This design was run with modified .lib files in place of the original ASAP7 PDK's. Gate delays, capacitances and power were changed (see the excerpt below), so these are not the results of the original ASAP7. The PDK's .lef, .gds and wire RC files are unchanged.

--- src/rtl/adder_sum_accumulator.sv ---
// Batch accumulator behind the BigAdder stage: sums COUNT 17-bit {carry,sum} samples
// (or fewer on flush) and holds the total on a valid/ready port until it is taken.
module adder_sum_accumulator #(
    parameter int DATA_W = 16,
    parameter int COUNT  = 8,
    parameter int ACC_W  = 20,
    parameter int CNT_W  = 4
) (
    input  logic              clk,
    input  logic              rst,
    input  logic              in_valid,
    output logic              in_ready,
    input  logic [DATA_W-1:0] sum_in,
    input  logic              carry_in,
    input  logic              flush,
    output logic              out_valid,
    input  logic              out_ready,
    output logic [ACC_W-1:0]  acc_out,
    output logic [CNT_W-1:0]  out_cnt,
    output logic              ovf
);

    typedef enum logic {ACCUM, HOLD} state_t;

    state_t             state;
    logic [ACC_W-1:0]   acc_p0;
    logic [CNT_W-1:0]   cnt_p0;
    logic               ovf_pend_p0;

    logic               accept;
    logic [ACC_W:0]     sum_ext;
    logic [ACC_W-1:0]   acc_next;
    logic [CNT_W-1:0]   cnt_next;
    logic               ovf_next;
    logic               close;

    // The carry input is the 17th sample bit, so the sample is DATA_W+1 wide before widening.
    function automatic logic [ACC_W:0] extend_sample(input logic c, input logic [DATA_W-1:0] s);
        return {{(ACC_W-DATA_W){1'b0}}, c, s};
    endfunction

    // One guard bit above the accumulator captures the wrap for the sticky overflow flag.
    function automatic logic [ACC_W:0] add_with_carry(input logic [ACC_W-1:0] a,
                                                      input logic [ACC_W:0]   b);
        return {1'b0, a} + b;
    endfunction

    assign in_ready = (state == ACCUM) && !rst;
    assign accept   = in_valid && in_ready;

    always_comb begin
        sum_ext  = add_with_carry(acc_p0, extend_sample(carry_in, sum_in));
        acc_next = acc_p0;
        cnt_next = cnt_p0;
        ovf_next = ovf_pend_p0;
        if (accept) begin
            acc_next = sum_ext[ACC_W-1:0];
            cnt_next = cnt_p0 + CNT_W'(1);
            ovf_next = ovf_pend_p0 | sum_ext[ACC_W];
        end
        // A lone flush on an empty batch has nothing to report and is dropped.
        close = (state == ACCUM) &&
                ((accept && (cnt_next == CNT_W'(COUNT))) ||
                 (flush && ((cnt_p0 != '0) || accept)));
    end

    // ---- stage p0: accumulate, then load the result registers on batch close ----
    always_ff @(posedge clk) begin
        if (rst) begin
            state       <= ACCUM;
            acc_p0      <= '0;
            cnt_p0      <= '0;
            ovf_pend_p0 <= 1'b0;
            out_valid   <= 1'b0;
            acc_out     <= '0;
            out_cnt     <= '0;
            ovf         <= 1'b0;
        end else begin
            case (state)
                ACCUM: begin
                    acc_p0      <= acc_next;
                    cnt_p0      <= cnt_next;
                    ovf_pend_p0 <= ovf_next;
                    if (close) begin
                        state     <= HOLD;
                        out_valid <= 1'b1;
                        acc_out   <= acc_next;
                        out_cnt   <= cnt_next;
                        ovf       <= ovf_next;
                    end
                end
                HOLD: begin
                    // Result registers keep the old batch after the handshake.
                    if (out_valid && out_ready) begin
                        state       <= ACCUM;
                        out_valid   <= 1'b0;
                        acc_p0      <= '0;
                        cnt_p0      <= '0;
                        ovf_pend_p0 <= 1'b0;
                    end
                end
                default: state <= ACCUM;
            endcase
        end
    end

endmodule
--- config.mk ---
export PLATFORM = asap7
export DESIGN_NAME = adder_sum_accumulator
export DESIGN_NICKNAME = d
export VERILOG_FILES = /design/src/rtl/adder_sum_accumulator.sv
export SDC_FILE = /design/constraint.sdc
export NUM_CORES = 1
export LEC_CHECK = 0
export BC_NLDM_LIB_FILES = /design/modified/asap7sc7p5t_AO_RVT_FF_nldm_211120.lib /design/modified/asap7sc7p5t_INVBUF_RVT_FF_nldm_220122.lib /design/modified/asap7sc7p5t_OA_RVT_FF_nldm_211120.lib /design/modified/asap7sc7p5t_SIMPLE_RVT_FF_nldm_211120.lib /design/modified/asap7sc7p5t_SEQ_RVT_FF_nldm_220123.lib
export BUFFER_PORTS_ARGS = -buffer_cell BUFx2_ASAP7_75t_R
export CAP_MARGIN = 20
export CORE_ASPECT_RATIO = 0.5
export CORE_MARGIN = 1
export CORE_UTILIZATION = 51
export CORNER = BC
export DETAILED_ROUTE_END_ITERATION = 10
export GPL_ROUTABILITY_DRIVEN = 0
export PLACE_DENSITY_LB_ADDON = 0.15
export SLEW_MARGIN = 20
export SYNTH_ARGS = -nofsm -noshare
export SYNTH_HDL_FRONTEND = slang
export SYNTH_SLANG_ARGS = --single-unit
--- constraint.sdc ---
# times in ps, capacitances in fF
create_clock -name clk -period 1260 [get_ports clk]
set_input_delay 252 -clock clk [delete_from_list [all_inputs] [get_ports clk]]
set_output_delay 252 -clock clk [all_outputs]
set_load 2 [all_outputs]
--- asap7_excerpts/config.mk ---
# Excerpt of asap7/config.mk
# The design's config.mk overrides what is set with ?=.
export DONT_USE_CELLS          = *x1p*_ASAP7* *xp*_ASAP7*
export DONT_USE_CELLS          += SDF* ICG*
export PLACE_DENSITY ?= 0.60
export MIN_ROUTING_LAYER       ?= M2
export MIN_CLK_ROUTING_LAYER   ?= M4
export MAX_ROUTING_LAYER       ?= M7
--- asap7_excerpts/tech.lef ---
# Excerpt of asap7/lef/asap7_tech_1x_201209.lef
LAYER M2
  TYPE ROUTING ;
  DIRECTION HORIZONTAL ;
  WIDTH 0.018 ;
  PITCH 0.045 0.036 ;
END M2
LAYER M3
  TYPE ROUTING ;
  DIRECTION VERTICAL ;
  PITCH 0.036 ;
  WIDTH 0.018 ;
END M3
LAYER M4
  TYPE ROUTING ;
  DIRECTION HORIZONTAL ;
  PITCH 0.048 ;
  WIDTH 0.024 ;
END M4
LAYER M5
  TYPE ROUTING ;
  DIRECTION VERTICAL ;
  PITCH 0.048 ;
  WIDTH 0.024 ;
END M5
LAYER M6
  TYPE ROUTING ;
  DIRECTION HORIZONTAL ;
  PITCH 0.064 ;
  WIDTH 0.032 ;
END M6
LAYER M7
  TYPE ROUTING ;
  DIRECTION VERTICAL ;
  PITCH 0.064 ;
  WIDTH 0.032 ;
  TYPE ROUTING ;
  DIRECTION VERTICAL ;
END M7
# Excerpt of asap7/lef/asap7sc7p5t_28_R_1x_220121a.lef
SITE asap7sc7p5t
  CLASS CORE ;
  SIZE 0.054 BY 0.270 ;
END asap7sc7p5t
--- asap7_excerpts/setRC.tcl ---
# Excerpt of asap7/setRC.tcl
# Resistance in kohm and capacitance in fF, per um of wire. Final timing uses extracted values instead.
set_layer_rc -layer M2 -resistance 4.62311E-02 -capacitance 1.84542E-01
set_layer_rc -layer M3 -resistance 3.63251E-02 -capacitance 1.53955E-01
set_layer_rc -layer M4 -resistance 2.03083E-02 -capacitance 1.89434E-01
set_layer_rc -layer M5 -resistance 1.93005E-02 -capacitance 1.71593E-01
set_layer_rc -layer M6 -resistance 1.18619E-02 -capacitance 1.76146E-01
set_layer_rc -layer M7 -resistance 1.25311E-02 -capacitance 1.47030E-01
set_wire_rc -signal -resistance 3.23151E-02 -capacitance 1.73323E-01
set_wire_rc -clock -resistance 5.13971E-02 -capacitance 1.44549E-01
--- asap7_excerpts/modified/cells.lib ---
/* modified .lib: these are not the original PDK's values */
/* An excerpt, not the whole library; the values are the modified ones that the flow read. It holds,
   for a selection of cell families, the type with the most instances after synthesis of the first
   run. Some cells of the worst setup path after synthesis of the first run are included. Some of
   that path's arcs have their delay table, with only the index points near the path's slews and
   loads. Where several tables fit an arc's edges, the slowest sets its delay; tables that set no
   delay on this path are left out. The other tables are samples, cut to their first index points.
   All files have the units and conditions of the first. Other cells, attributes and tables are
   omitted. */
/* /design/modified/asap7sc7p5t_AO_RVT_FF_nldm_211120.lib (modified) */
library (asap7sc7p5t_AO_RVT_FF_nldm_211120) {
  delay_model : table_lookup;
  capacitive_load_unit (1,ff);
  leakage_power_unit : "1pW";
  time_unit : "1ps";
  voltage_unit : "1V";
  nom_voltage : 0.77;
  lu_table_template (delay_template_7x7_x1) {
    variable_1 : input_net_transition;
    variable_2 : total_output_net_capacitance;
  }
  power_lut_template (power_template_7x7_x1) {
    variable_1 : input_transition_time;
    variable_2 : total_output_net_capacitance;
  }
  cell (AO21x1_ASAP7_75t_R) {
    area : 0.08748;
    leakage_power () {
      value : 172.232;
    }
    pin (Y) {
      direction : output;
      function : "(A1 * A2) + (B)";
      max_capacitance : 46.08;
      internal_power () {
        related_pin : "B";
        when : "(!A1 * !A2)";
        rise_power (power_template_7x7_x1) {
          index_1 ("5, 10");
          index_2 ("0.72, 1.44");
          values ( \
            "0.154458, 0.161725", \
            "0.147042, 0.153021" \
          );
        }
      }
    }
    pin (A1) {
      direction : input;
      capacitance : 0.731609;
    }
    pin (A2) {
      direction : input;
      capacitance : 0.748324;
    }
    pin (B) {
      direction : input;
      capacitance : 0.748666;
    }
  }
  cell (AO32x1_ASAP7_75t_R) {
    area : 0.11664;
    pin (Y) {
      direction : output;
      function : "(A1 * A2 * A3) + (B1 * B2)";
      max_capacitance : 46.08;
      timing () {
        related_pin : "A3";
        timing_sense : positive_unate;
        timing_type : combinational;
        when : "(A1 * A2 * B1 * !B2)";
        cell_fall (delay_template_7x7_x1) {
          index_1 ("10, 20, 40");
          index_2 ("0.72, 1.44");
          values ( \
            "32.6398, 36.1555", \
            "36.0615, 39.5781", \
            "41.9939, 45.5299" \
          );
        }
      }
    }
    pin (A1) {
      direction : input;
      capacitance : 0.656001;
    }
    pin (A2) {
      direction : input;
      capacitance : 0.55429;
    }
    pin (A3) {
      direction : input;
      capacitance : 0.610589;
    }
    pin (B1) {
      direction : input;
      capacitance : 0.573373;
    }
    pin (B2) {
      direction : input;
      capacitance : 0.522845;
    }
  }
}
/* /design/modified/asap7sc7p5t_INVBUF_RVT_FF_nldm_220122.lib (modified) */
library (asap7sc7p5t_INVBUF_RVT_FF_nldm_211120) {
  lu_table_template (delay_template_7x7_x1) {
    variable_1 : input_net_transition;
    variable_2 : total_output_net_capacitance;
  }
  cell (BUFx2_ASAP7_75t_R) {
    area : 0.0729;
    leakage_power () {
      value : 100.895;
    }
    pin (Y) {
      direction : output;
      function : "A";
      max_capacitance : 92.16;
      timing () {
        related_pin : "A";
        timing_sense : positive_unate;
        timing_type : combinational;
        cell_rise (delay_template_7x7_x1) {
          index_1 ("5, 10, 20");
          index_2 ("1.44, 2.88, 5.76");
          values ( \
            "14.5013, 17.1148, 21.749", \
            "16.2437, 18.8505, 23.4876", \
            "19.3317, 21.9222, 26.5475" \
          );
        }
      }
    }
    pin (A) {
      direction : input;
      capacitance : 0.709762;
    }
  }
  cell (INVx1_ASAP7_75t_R) {
    area : 0.04374;
    leakage_power () {
      value : 59.6876;
    }
    pin (Y) {
      direction : output;
      function : "!A";
      max_capacitance : 46.08;
      timing () {
        related_pin : "A";
        timing_sense : negative_unate;
        timing_type : combinational;
        cell_rise (delay_template_7x7_x1) {
          index_1 ("5, 10, 20");
          index_2 ("1.44, 2.88, 5.76");
          values ( \
            "9.30826, 14.3296, 24.2334", \
            "11.4919, 16.4905, 26.446", \
            "15.1365, 21.0573, 31.018" \
          );
        }
      }
    }
    pin (A) {
      direction : input;
      capacitance : 0.670042;
    }
  }
}
/* /design/modified/asap7sc7p5t_OA_RVT_FF_nldm_211120.lib (modified) */
library (asap7sc7p5t_OA_RVT_FF_nldm_211120) {
  lu_table_template (delay_template_7x7_x1) {
    variable_1 : input_net_transition;
    variable_2 : total_output_net_capacitance;
  }
  cell (OA211x2_ASAP7_75t_R) {
    area : 0.11664;
    leakage_power () {
      value : 227.431;
    }
    pin (Y) {
      direction : output;
      function : "(A1 * B * C) + (A2 * B * C)";
      max_capacitance : 92.16;
      timing () {
        related_pin : "A2";
        timing_sense : positive_unate;
        timing_type : combinational;
        cell_rise (delay_template_7x7_x1) {
          index_1 ("20, 40, 80");
          index_2 ("1.44, 2.88, 5.76");
          values ( \
            "27.3049, 30.6862, 36.3332", \
            "32.2632, 35.7297, 41.4814", \
            "38.8201, 42.3297, 48.0211" \
          );
        }
      }
    }
    pin (A1) {
      direction : input;
      capacitance : 0.622341;
    }
    pin (A2) {
      direction : input;
      capacitance : 0.655982;
    }
    pin (B) {
      direction : input;
      capacitance : 0.50257;
    }
    pin (C) {
      direction : input;
      capacitance : 0.51435;
    }
  }
}
/* /design/modified/asap7sc7p5t_SIMPLE_RVT_FF_nldm_211120.lib (modified) */
library (asap7sc7p5t_SIMPLE_RVT_FF_nldm_250407) {
  lu_table_template (delay_template_7x7) {
    variable_1 : input_net_transition;
    variable_2 : total_output_net_capacitance;
  }
  power_lut_template (power_template_7x7) {
    variable_1 : input_transition_time;
    variable_2 : total_output_net_capacitance;
  }
  cell (AND2x2_ASAP7_75t_R) {
    area : 0.08748;
    cell_leakage_power : 124.29;
    leakage_power () {
      value : 124.29;
    }
    pin (Y) {
      direction : output;
      function : "(A * B)";
      max_capacitance : 92.16;
      timing () {
        related_pin : "B";
        timing_sense : positive_unate;
        timing_type : combinational;
        cell_rise (delay_template_7x7) {
          index_1 ("10, 20");
          index_2 ("1.44, 2.88, 5.76");
          values ( \
            "22.8906, 26.4663, 32.6603", \
            "26.7038, 30.2777, 36.501" \
          );
        }
      }
    }
    pin (A) {
      direction : input;
      capacitance : 0.746496;
    }
    pin (B) {
      direction : input;
      capacitance : 0.761655;
    }
  }
  cell (FAx1_ASAP7_75t_R) {
    area : 0.20412;
    pin (CON) {
      direction : output;
      function : "(!A * !B) + (!A * !CI) + (!B * !CI)";
      max_capacitance : 46.08;
      timing () {
        related_pin : "CI";
        timing_sense : negative_unate;
        timing_type : combinational;
        when : "(!A * B)";
        cell_rise (delay_template_7x7) {
          index_1 ("10, 20, 40");
          index_2 ("2.88, 5.76, 11.52");
          values ( \
            "48.3726, 75.7911, 130.191", \
            "53.9945, 81.5131, 136.078", \
            "65.6148, 93.1463, 147.808" \
          );
        }
      }
    }
    pin (SN) {
      direction : output;
      function : "(A * B * !CI) + (A * !B * CI) + (!A * B * CI) + (!A * !B * !CI)";
      max_capacitance : 46.08;
    }
    pin (A) {
      direction : input;
      capacitance : 2.98319;
    }
    pin (B) {
      direction : input;
      capacitance : 3.27329;
    }
    pin (CI) {
      direction : input;
      capacitance : 2.41088;
    }
  }
  cell (MAJx2_ASAP7_75t_R) {
    area : 0.13122;
    cell_leakage_power : 283.3;
    leakage_power () {
      value : 283.3;
    }
    pin (Y) {
      direction : output;
      function : "(A * B) + (A * C) + (B * C)";
      max_capacitance : 92.16;
    }
    pin (A) {
      direction : input;
      capacitance : 0.96373;
    }
    pin (B) {
      direction : input;
      capacitance : 1.82602;
    }
    pin (C) {
      direction : input;
      capacitance : 1.57251;
    }
  }
  cell (NAND2x1_ASAP7_75t_R) {
    area : 0.08748;
    cell_leakage_power : 94.1994;
    leakage_power () {
      value : 94.1994;
    }
    pin (Y) {
      direction : output;
      function : "(!A) + (!B)";
      max_capacitance : 46.08;
      timing () {
        related_pin : "A";
        timing_sense : negative_unate;
        timing_type : combinational;
        cell_rise (delay_template_7x7) {
          index_1 ("5, 10");
          index_2 ("0.72, 1.44");
          values ( \
            "11.6324, 14.6358", \
            "14.091, 17.1123" \
          );
        }
      }
    }
    pin (A) {
      direction : input;
      capacitance : 1.15451;
    }
    pin (B) {
      direction : input;
      capacitance : 1.15619;
    }
  }
  cell (NOR2x1_ASAP7_75t_R) {
    area : 0.08748;
    cell_leakage_power : 56.8824;
    leakage_power () {
      value : 56.8824;
    }
    pin (Y) {
      direction : output;
      function : "(!A * !B)";
      max_capacitance : 46.08;
      timing () {
        related_pin : "B";
        timing_sense : negative_unate;
        timing_type : combinational;
        cell_fall (delay_template_7x7) {
          index_1 ("10, 20, 40");
          index_2 ("0.72, 1.44, 2.88");
          values ( \
            "8.37061, 10.7053, 14.8435", \
            "10.3961, 13.4833, 18.4202", \
            "13.1171, 17.1299, 23.6087" \
          );
        }
      }
    }
    pin (A) {
      direction : input;
      capacitance : 1.26375;
    }
    pin (B) {
      direction : input;
      capacitance : 1.28086;
    }
  }
  cell (OR3x1_ASAP7_75t_R) {
    area : 0.08748;
    cell_leakage_power : 82.2716;
    leakage_power () {
      value : 82.2716;
    }
    pin (Y) {
      direction : output;
      function : "(A) + (B) + (C)";
      max_capacitance : 46.08;
      timing () {
        related_pin : "A";
        timing_sense : positive_unate;
        timing_type : combinational;
        cell_rise (delay_template_7x7) {
          index_1 ("5, 10, 20");
          index_2 ("0.72, 1.44, 2.88");
          values ( \
            "15.4776, 18.7025, 24.747", \
            "17.6579, 20.8869, 26.943", \
            "20.6361, 23.9115, 30.0506" \
          );
        }
      }
    }
    pin (A) {
      direction : input;
      capacitance : 0.889025;
    }
    pin (B) {
      direction : input;
      capacitance : 0.833934;
    }
    pin (C) {
      direction : input;
      capacitance : 0.878924;
    }
  }
  cell (XNOR2x2_ASAP7_75t_R) {
    area : 0.16038;
    cell_leakage_power : 186.782;
    leakage_power () {
      value : 186.782;
    }
    pin (Y) {
      direction : output;
      function : "(A * B) + (!A * !B)";
      max_capacitance : 92.16;
      timing () {
        related_pin : "B";
        timing_sense : negative_unate;
        timing_type : combinational;
        when : "!A";
        cell_fall (delay_template_7x7) {
          index_1 ("10, 20, 40");
          index_2 ("1.44, 2.88");
          values ( \
            "50.2322, 55.2819", \
            "53.9573, 59.0095", \
            "59.1109, 64.1168" \
          );
        }
      }
      internal_power () {
        related_pin : "B";
        rise_power (power_template_7x7) {
          index_1 ("5, 10, 20");
          index_2 ("1.44, 2.88, 5.76");
          values ( \
            "0.973758, 0.989125, 1.00217", \
            "0.964455, 0.978903, 0.992742", \
            "0.958816, 0.973552, 0.987521" \
          );
        }
      }
    }
    pin (A) {
      direction : input;
      capacitance : 1.16882;
    }
    pin (B) {
      direction : input;
      capacitance : 1.09549;
    }
  }
}
/* /design/modified/asap7sc7p5t_SEQ_RVT_FF_nldm_220123.lib (modified) */
library (asap7sc7p5t_SEQ_RVT_FF_nldm_220123) {
  lu_table_template (delay_template_7x7) {
    variable_1 : input_net_transition;
    variable_2 : total_output_net_capacitance;
  }
  power_lut_template (passive_power_template_7x1) {
    variable_1 : input_transition_time;
  }
  cell (DFFHQNx1_ASAP7_75t_R) {
    area : 0.2916;
    leakage_power () {
      value : 179.331;
    }
    pin (QN) {
      direction : output;
      function : "IQN";
      max_capacitance : 46.08;
      timing () {
        related_pin : "CLK";
        timing_sense : non_unate;
        timing_type : rising_edge;
        cell_rise (delay_template_7x7) {
          index_1 ("5, 10, 20");
          index_2 ("0.72, 1.44, 2.88");
          values ( \
            "48.2695, 53.0333, 60.822", \
            "50.5188, 55.2256, 63.0232", \
            "54.1851, 58.9517, 66.7391" \
          );
        }
      }
    }
    pin (CLK) {
      direction : input;
      capacitance : 0.568991;
      internal_power () {
        when : "(!D * !QN)";
        fall_power (passive_power_template_7x1) {
          index_1 ("5, 10, 20");
          values ( \
            "0.532855, 0.528554, 0.524725" \
          );
        }
      }
    }
    pin (D) {
      direction : input;
      capacitance : 0.677272;
    }
    ff (IQN,IQNN) {
      clocked_on : "CLK";
      next_state : "!D";
    }
  }
}
The following results are with the modified .lib, not the original.
* The excerpt's cells in the synthesized netlist of the first run
** Instances and area
- INVx1 :: number 65, total area 2.843 um^2
- DFFHQNx1 :: number 52, total area 15.163 um^2
- AO21x1 :: number 48, total area 4.199 um^2
- AND2x2 :: number 37, total area 3.237 um^2
- XNOR2x2 :: number 28, total area 4.491 um^2
- OA211x2 :: number 24, total area 2.799 um^2
- NAND2x1 :: number 22, total area 1.925 um^2
- NOR2x1 :: number 22, total area 1.925 um^2
- BUFx2 :: number 16, total area 1.166 um^2
- OR3x1 :: number 14, total area 1.225 um^2
- AO32x1 :: number 7, total area 0.816 um^2
- MAJx2 :: number 2, total area 0.262 um^2
- FAx1 :: number 1, total area 0.204 um^2
- types not in the excerpt (29) :: number 142, total area 18.050 um^2
- total :: number 480, total area 58.305 um^2

* Slew, load and delay along the worst setup path after synthesis of the first run
OpenSTA, ideal clock, no wires.
** Launch
- Path type :: input to register
- Arrival at the input port :: 252.0 ps
** Arcs
- INVx1 :: pins A -> Y, edges fall -> rise, slew at the input 0.0 ps, fanout 2, load 1.98 fF, cell delay 9.0 ps
- NOR2x1 :: pins B -> Y, edges rise -> fall, slew at the input 16.6 ps, fanout 1, load 2.41 fF, cell delay 15.7 ps
- FAx1 :: pins CI -> CON, edges fall -> rise, slew at the input 30.3 ps, fanout 2, load 2.97 fF, cell delay 60.9 ps
- MAJx2 :: pins B -> Y, edges rise -> rise, slew at the input 94.2 ps, fanout 2, load 2.22 fF, cell delay 64.9 ps
- OA211x2 :: pins A2 -> Y, edges rise -> rise, slew at the input 23.7 ps, fanout 2, load 2.39 fF, cell delay 30.5 ps
- NOR2x1 :: pins B -> Y, edges rise -> fall, slew at the input 15.7 ps, fanout 2, load 1.71 fF, cell delay 13.2 ps
- XNOR2x2 :: pins B -> Y, edges fall -> rise, slew at the input 17.5 ps, fanout 1, load 0.76 fF, cell delay 44.2 ps
- AND2x2 :: pins B -> Y, edges rise -> rise, slew at the input 13.8 ps, fanout 1, load 1.10 fF, cell delay 23.5 ps
- XNOR2x2 :: pins B -> Y, edges rise -> fall, slew at the input 10.8 ps, fanout 2, load 1.14 fF, cell delay 49.5 ps
- AO32x1 :: pins A3 -> Y, edges fall -> fall, slew at the input 17.0 ps, fanout 1, load 0.67 fF, cell delay 34.8 ps
** End of the path
- Arrival time :: 598.0 ps
- Data required time :: 1243.5 ps
- Slack :: 645.5 ps

The following results are with the modified .lib, not the original.
==> results of run 1 <==
-- per-stage QoR --
step           setup slack [ps]  cell area [µm²]  hold WS, ps
6_report                    329             62.5         63.3
5_1_grt                     317             62.5         66.5
4_1_cts                     339             62.5         63.6
3_5_place_dp                340             61.5         61.8
3_3_place_gp                341             61.5         60.8
2_1_floorplan               645             58.3         57.0
-- worst paths after layout --
check	start	endpoint	slack, ps	cells past startpoint
setup / recovery	rst	in_ready	329	5
hold / removal	acc_p0[13]	acc_p0[13]	63	1
setup reg to reg	state	acc_out[11]	704	9
hold reg to reg	acc_p0[13]	acc_p0[13]	63	1
-- synthesized netlist by cell type (5+ instances only) --
library cell / instances / area, µm²
OR4x1: 5 / 0.510
OR2x2: 5 / 0.437
DFFHQNx1: 52 / 15.2
AND3x1: 23 / 2.01
AO32x1: 7 / 0.816
AO22x1: 10 / 1.31
INVx1: 65 / 2.84
XNOR2x2: 28 / 4.49
AND2x2: 37 / 3.24
OAI21x1: 10 / 1.17
AOI21x1: 11 / 1.28
AO221x1: 8 / 1.17
AO21x1: 48 / 4.20
NOR2x1: 22 / 1.92
AOI211x1: 6 / 1.05
AND5x1: 7 / 0.816
NAND2x1: 22 / 1.92
XNOR2x1: 5 / 0.875
OA21x2: 8 / 0.816
BUFx2: 16 / 1.17
OR3x1: 14 / 1.22
OA211x2: 24 / 2.80
-- logic make-up after synthesis --
| logic type | count (synthesis) | synth area share, % |
|---|---|---|
| and+or+nand+nor | 148 | 23.6 |
| DFF | 52 | 26.0 |
| adders and majority gates | 3 | 0.800 |
| xor gates and xnor gates | 37 | 10.3 |
| buffers and inverters | 89 | 8.48 |
| AOI/OAI and AO/OA | 151 | 30.9 |
-- registers in the layout, indices dropped and copies added, names as in the netlist --
name         flops
ovf              1
out_cnt          4
cnt_p0           4
acc_p0          20
state            1
out_valid        1
ovf_pend_p0      1
acc_out         20
-- layout make-up --
cell class                      count  area, µm²  area share, %
Multi-Input combinational cell    339       38.2           61.2
Sequential cell                    52       15.2           24.3
Timing Repair Buffer               51       3.76           6.02
Inverter                           65       2.84           4.55
Tap cell                           54       1.57           2.52
Clock buffer                        6      0.744           1.19
Clock inverter                      2      0.175          0.280
-- critical path, cell delays in order --
cell     delay [ps]
BUFx2            54
INVx1           133
NAND2x1         145
INVx1            44
BUFx2            32
-- power by group --
group          internal (mW)  total [mW]  switching (mW)
Combinational         0.0549       0.124          0.0695
Sequential            0.0565      0.0692          0.0127
Clock                 0.0112      0.0348          0.0236
-- routing by layer --
layer | GRT usage (%) | share of wire, %
M2 | 24.0 | 45
M3 | 15.8 | 41
M4 | 2.86 | 12
M5 | 1.86 | 2.2
M6 | 0 | 0
M7 | 0 | 0
==> metrics.txt, run 1 <==
outcome=finished clean; final count of pins violating max slew=0; CTS resizes=0; Slew @ Worst Pin=229 ps; hold-fix buffer count after cts=0; Gate Count Post-Synth=480; CTS tree=done; setup TNS=0 ps; Peak supply drop=857 µV; DRC viols=0; DR iter-0 viols=164; Max Cap Viol=0; GR Util All Layers=9.16%; Yosys warnings=1; M2 Routed Length=539 µm; Min-Delay Path Class=reg2reg; clock skew=4.32 ps; Vias per Instance=7.79; fillers=597; Critical Path Sink Type=primary output; WL final=1210 µm; CP arrival=679 ps; slew margin rel.=28.4%; synth unique cells=42; H-tree levels=2; Worst Path Required=1008 ps; clk sink count=52; Horiz. Die Dim=17.1 µm; IO Count=49; Overflow after GRT=0; max frequency=1070 MHz; First-pass DRT Iterations=4; Seq/Total Area, Yosys=26.0%; core area=110 µm²; Initial Util=53.1%; Final nets=537; RSZ-0062 raised after global routing=no; setup violators final=0; leakage power=60.5 nW; clk slew on worst S/H paths=26 ps; DR WL M3=500 µm; Clock Path Buffers=2; row count=27; Crit Path Class=in2out; vias in the first global route=3941; final core occ=56.9%; largest net degree at the start of global routing=31; commonest non-fill, non-tap cell in the layout=INVx1; #FFs+latches synth=52; ys flop type=DFFHQNx1; Setup crit start kind=input pin; post-detail-place hpwl=912 µm; ratio of cells with drive above 1 in the final layout=35.9%; routed wire length per instance=2.13 µm; synthesis-to-finish area growth=7.13%; # Post-CTS Setup Buffers=0; minimum clock period=931 ps; Clock Latency Late Sink=54 ps; M4 WL=143 µm; synthesized area per cell=0.121 µm²; Mapped Area=58.3 µm²; Die Ht=9.56 µm; most frequent cells in the layout=INVx1, DFFHQNx1, AO21x1, BUFx2, AND2x2; total power=0.228 mW; fraction of registers with async set/reset=0%; Mapped Nets=503; crit path max fanout=30; PwrDens=3660 nW/µm²; crit share post-route=73.9%; final hold violations=0; total die area=164 µm²; total placed cells including tap cells=561; non-filler instance count after layout=569; port bufs=48; CTS Root Cell=BUFx4; vias=4431; CTS Buf Count=5; ANT cells=0; first-pass GRT wire length=1910 µm; Routed Antenna Nets=0
No activity file was read; power rests on OpenSTA's default activity.
==> run 2: changes to the inputs <==
clock period = 790 ps   (was 1260 ps; I/O delays follow)
The following results are with the modified .lib, not the original.
==> run 2 against run 1 <==
Net effect:
- power increased by 59%
- flip-flop and latch count unchanged
- sequential share of layout area decreased by 0.079 points
- sequential power increased by 60%
- global-route usage increased by 0.18 points
- combinational power increased by 60%
- worst hold slack improved by 0.21 ps
- setup slack got worse by 110 ps
- clock skew decreased by 0.65 ps
- die area unchanged
- critical path type unchanged
- largest cell class unchanged
==> metrics.txt, run 2 (synthesis results as in run 1) <==
total die area=164 µm² (unchanged); First-pass DRT Iterations=4 (unchanged); Die Ht=9.56 µm (unchanged); minimum clock period=570 ps; WL final=1240 µm (+2.6%); Initial Util=53.1% (unchanged); synthesis-to-finish area growth=7.48%; hold path depth=1 (unchanged); vias=4528 (+2.2%); clk slew on worst S/H paths=25 ps (about the same); Comb pwr share=54.9% (+0.4 points); reg2reg start=acc_p0[1]; Clock Latency Late Sink=53 ps (about the same); CTS Root Cell=BUFx4; Worst Path Required=632 ps (-376 ps); slowest stage delay, CP=93 ps (-52 ps); port bufs=48 (unchanged); M2 Routed Length=551 µm (+2.2%); worst r2r dst=acc_out[12]; CTS resizes=0 (unchanged); Max Cap Viol=0 (unchanged); GR Util All Layers=9.34% (+0.18 points); routed wire length per instance=2.17 µm (+2.1%); commonest non-fill, non-tap cell in the layout=INVx1; Crit Path Class=in2out; ANT cells=0 (unchanged); Overflow after GRT=0 (unchanged); IO Count=49 (unchanged); vias in the first global route=3982 (+1.0%); clk sink count=52 (unchanged); M4 WL=138 µm (-3.5%); critical path, cell by cell=BUFx2 -> INVx1 -> NAND2x1 -> INVx1 -> BUFx2; Peak supply drop=1720 µV (+100%); crit share post-route=72.1%; core area=110 µm² (unchanged); most frequent cells in the layout=INVx1, DFFHQNx1, AO21x1, BUFx2, AND2x2; Hold EP=acc_p0[1]; Reg power frac=30.6% (+0.3 points); setup violators final=0 (unchanged); DRC viols=0 (unchanged); clock skew=3.67 ps (-0.650 ps); Final nets=540 (+0.56%); leakage power=60.7 nW (+0.32%); non-filler instance count after layout=572 (+0.53%); top flop regs=acc_out (20), acc_p0 (20); DR WL M3=520 µm (+4.0%); PwrDens=5790 nW/µm² (+58%); Final Hold Slack=63.5 ps (+0.206 ps); Setup crit start kind=input pin; CTS Buf Count=5 (unchanged); Final Instance Area=62.7 µm² (+0.33%); post-place instance area=61.8 µm² (+0.43%); setup TNS=0 ps (unchanged); DR iter-0 viols=123 (-25%); first-pass GRT wire length=1950 µm (+1.9%); Switching Fraction=46.6% (+0.31 points); CTS tree=done; Vias per Instance=7.92 (+1.7%); Slew @ Worst Pin=164 ps (-65.3 ps); ratio of cells with drive above 1 in the final layout=36.3% (+0.37 points); Routed Antenna Nets=0 (unchanged); CP arrival=412 ps (-268 ps); final count of pins violating max slew=0 (unchanged); Min-Delay Path Class=reg2reg; outcome=finished clean; Worst Hold Launch=acc_p0[1]; P_sw=0.169 mW (+60%); Horiz. Die Dim=17.1 µm (unchanged); Critical Path Sink Type=primary output; Clock Path Buffers=2 (unchanged); slew margin rel.=48.8% (+20 points); largest net degree at the start of global routing=29 (-6.5%); final hold violations=0 (unchanged); total placed cells including tap cells=564 (+0.53%); row count=27 (unchanged); hold-fix buffer count after cts=0 (unchanged); Reg2Reg Depth=9 (unchanged); reg2reg setup slack=311 ps (-392 ps); post-detail-place hpwl=935 µm (+2.6%); crit path max fanout=16 (-47%); Clk pwr share=14.5% (-0.7 points); max frequency=1760 MHz; Power Internal=0.193 mW (+58%); Max stage delay cell, worst path=NAND2x1; RSZ-0062 raised after global routing=no; # Post-CTS Setup Buffers=0 (unchanged); H-tree levels=2 (unchanged)
-- run 2: cell count changes in the layout (fill, tap and decap cells not counted), sizes merged --
cell  before  now
BUF       57   60
-- run 2: worst max-delay path by stage --
stage / slack (ps) / from / cells after the start / end
floorplan: 269 / sum_in[0] / 10 / acc_p0[6]
global placement: 193 / rst / 8 / acc_out[15]
detailed placement: 188 / in_valid / 9 / acc_out[15]
CTS: 229 / rst / 5 / in_ready
global route: 216 / rst / 5 / in_ready
finish: 220 / rst / 5 / in_ready
-- run 2: area by class of cell --
class                      instances  area, µm²
fill                             613       47.2
multi-input combinational        339       38.2
inverter                          65       2.84
clock inverter                     2      0.175
tap                               54       1.57
sequential                        52       15.2
clock buffer                       6      0.685
timing repair buffer              54       4.02
-- run 2: critical path: cells and delay by family --
kind	cells	cell delay, ps
buffers and inverters	4	148
AND/OR/NAND/NOR	1	93
-- run 2: power by group through the flow --
| stage | registers, mW | logic (mW) | clock network (mW) |
|---|---|---|---|
| 2_1_floorplan | 0.110 | 0.175 | 0 |
| 3_3_place_gp | 0.114 | 0.198 | 0 |
| 5_1_grt | 0.112 | 0.207 | 0.0562 |
| 3_5_place_dp | 0.114 | 0.197 | 0 |
| 6_report | 0.111 | 0.199 | 0.0526 |
| 4_1_cts | 0.111 | 0.198 | 0.0534 |
-- run 2: routing by layer --
layer	share of wire [%]	vias to the layer above	track usage, %
M7	0	-	0
M5	2.4	0	2.07
M6	0	0	0
M2	44	2444	24.7
M3	42	302	16.1
M1	-	1741	-
M4	11	41	2.48
-- run 2: through the flow --
step | utilization, % | total power, mW | worst slack (ps)
6_report | 57.1 | 0.363 | 220
5_1_grt | 57.1 | 0.375 | 216
4_1_cts | 57.1 | 0.362 | 229
3_5_place_dp | 56.3 | 0.311 | 188
3_3_place_gp | 56.3 | 0.311 | 193
2_1_floorplan | - | 0.286 | 269
==> run 3: changes to the inputs <==
clock period = 510 ps   (was 790 ps; I/O delays follow)
The following results are with the modified .lib, not the original.
==> run 3 against run 2 <==
Net effect:
- largest power group unchanged
- clock power increased by 56%
- cell area increased by 0.93%
- combinational power increased by 55%
- utilization increased by 0.53 points
- setup slack got worse by 170 ps
- sequential share of layout area decreased by 0.22 points
- flip-flop and latch count unchanged
==> metrics.txt, run 3 (synthesis results as in run 1) <==
PwrDens=8860 nW/µm² (+53%); most frequent cells in the layout=INVx1, DFFHQNx1, AO21x1, BUFx2, AND2x2; ratio of cells with drive above 1 in the final layout=36.9% (+0.61 points); Die Ht=9.56 µm (unchanged); RSZ-0062 raised after global routing=no; Reg power frac=30.5% (about the same); # Post-CTS Setup Buffers=0 (unchanged); total die area=164 µm² (unchanged); hold-fix buffer count after cts=0 (unchanged); Peak supply drop=2500 µV (+45%); setup TNS=0 ps (unchanged); Vias per Instance=7.81 (-1.4%); CP arrival=498 ps (+86 ps); Crit Path Class=reg2reg; fillers=640 (+4.4%); Final Instance Area=63.2 µm² (+0.93%); CTS Root Cell=BUFx4; H-tree levels=2 (unchanged); final hold violations=0 (unchanged); vias=4504 (-0.53%); Worst Path Required=547 ps (-85 ps); Clock Path Buffers=2 (unchanged); port bufs=48 (unchanged); First-pass DRT Iterations=5 (+1); post-detail-place hpwl=925 µm (-1.1%); clk slew on worst S/H paths=29 ps (+4 ps); CTS resizes=0 (unchanged); core area=110 µm² (unchanged); first-pass GRT wire length=1990 µm (+1.9%); routed wire length per instance=2.18 µm (+0.57%); synthesis-to-finish area growth=8.48%; outcome=finished clean; final count of pins violating max slew=0 (unchanged); Critical Path Source=acc_p0[1]; vias in the first global route=4031 (+1.2%); IO Count=49 (unchanged); Comb pwr share=54.9% (about the same); Clock Latency Late Sink=54 ps (about the same); slew margin rel.=68.3% (+19 points); largest net degree at the start of global routing=30 (+3.4%); Critical Path Sink Type=flip-flop; row count=27 (unchanged); clock skew=5.31 ps (+1.64 ps); Min-Delay Path Class=in2reg; crit path max fanout=5 (-11); Power Internal=0.296 mW (+53%); clk sink count=52 (unchanged); top flop regs=acc_out (20), acc_p0 (20); final core occ=57.6% (+0.53 points); max frequency=2170 MHz; CTS Buf Count=5 (unchanged); Final nets=545 (+0.93%); DRC viols=0 (unchanged); ANT cells=0 (unchanged); setup violators final=0 (unchanged); Clk pwr share=14.6% (about the same); leakage power=61.2 nW (+0.82%); Switching Fraction=47.2% (+0.61 points); DR iter-0 viols=103 (-16%); GR Util All Layers=9.47% (+0.13 points); Overflow after GRT=0 (unchanged); reg2reg start=acc_p0[1]; Routed Antenna Nets=0 (unchanged); minimum clock period=461 ps; Setup crit start kind=flip-flop; total power=0.560 mW (+55%); Horiz. Die Dim=17.1 µm (unchanged); Worst Hold Launch=rst; P_sw=0.265 mW (+57%); WL final=1260 µm (+1.4%); CTS tree=done; crit share post-route=90.3%; Slew @ Worst Pin=102 ps (-62.2 ps); Max Cap Viol=0 (unchanged); Initial Util=53.1% (unchanged); post-place instance area=62.2 µm² (+0.71%); commonest non-fill, non-tap cell in the layout=INVx1
-- run 3: cell types whose count changed in the layout (fill, tap and decap cells not counted) --
cell	previous run	this run
CKINVDCx5p33	0	1
BUFx3	6	11
BUFx8	1	0
-- run 3: area by class of cell --
cell class	count	area (µm²)	share of cell area [%]
clock buffers	5	0.510	0.807
repair buffers	59	4.46	7.05
well taps	54	1.57	2.49
inverters	65	2.84	4.50
flip-flops and latches	52	15.2	24.0
clock inverters	3	0.496	0.784
multi-input cells	339	38.2	60.4
-- run 3: path summary, 6_finish.rpt --
| kind | end | slack (ps) | cells past startpoint |
|---|---|---|---|
| worst max-delay path | acc_p0[8] | 49 | 9 |
| worst min-delay path | cnt_p0[3] | 59 | 2 |
| worst max register to register | acc_p0[8] | 49 | 9 |
| worst min register to register | acc_p0[13] | 61 | 1 |
-- run 3: layer usage --
layer / global-route usage, % / routed length, µm / up-vias
M5: 1.99 / 33 / 0
M7: 0 / 0 / -
M2: 25.2 / 575 / 2433
M3: 16.1 / 514 / 278
M1: - / - / 1752
M6: 0 / 0 / 0
M4: 2.69 / 137 / 41
-- run 3: through the flow --
| step | hold slack [ps] | cells | worst slack (ps) |
|---|---|---|---|
| after floorplan | 57.0 | 480 | 45.5 |
| after global placement | 59.9 | 569 | 14.6 |
| after detailed placement | 59.9 | 569 | 11.2 |
| after CTS | 58.1 | 577 | 48.9 |
| after global routing | 57.8 | 577 | 35.8 |
| final | 59.3 | 577 | 49.2 |
-- run 3: power groups by stage --
stage	clock network, mW	registers (mW)	logic, mW
finish	0.0819	0.171	0.308
global route	0.0878	0.173	0.319
CTS	0.0838	0.171	0.307
detailed placement	0	0.175	0.306
global placement	0	0.175	0.306
floorplan	0	0.171	0.272
-- run 3: critical path, cell delays in order (launching register included) --
cell	delay [ps]
DFFHQNx1	77
INVx1	29
FAx1	68
MAJx2	65
OA211x2	32
OA31x2	32
XNOR2x2	55
NAND2x1	28
AOI211x1	37
AOI21x1	21
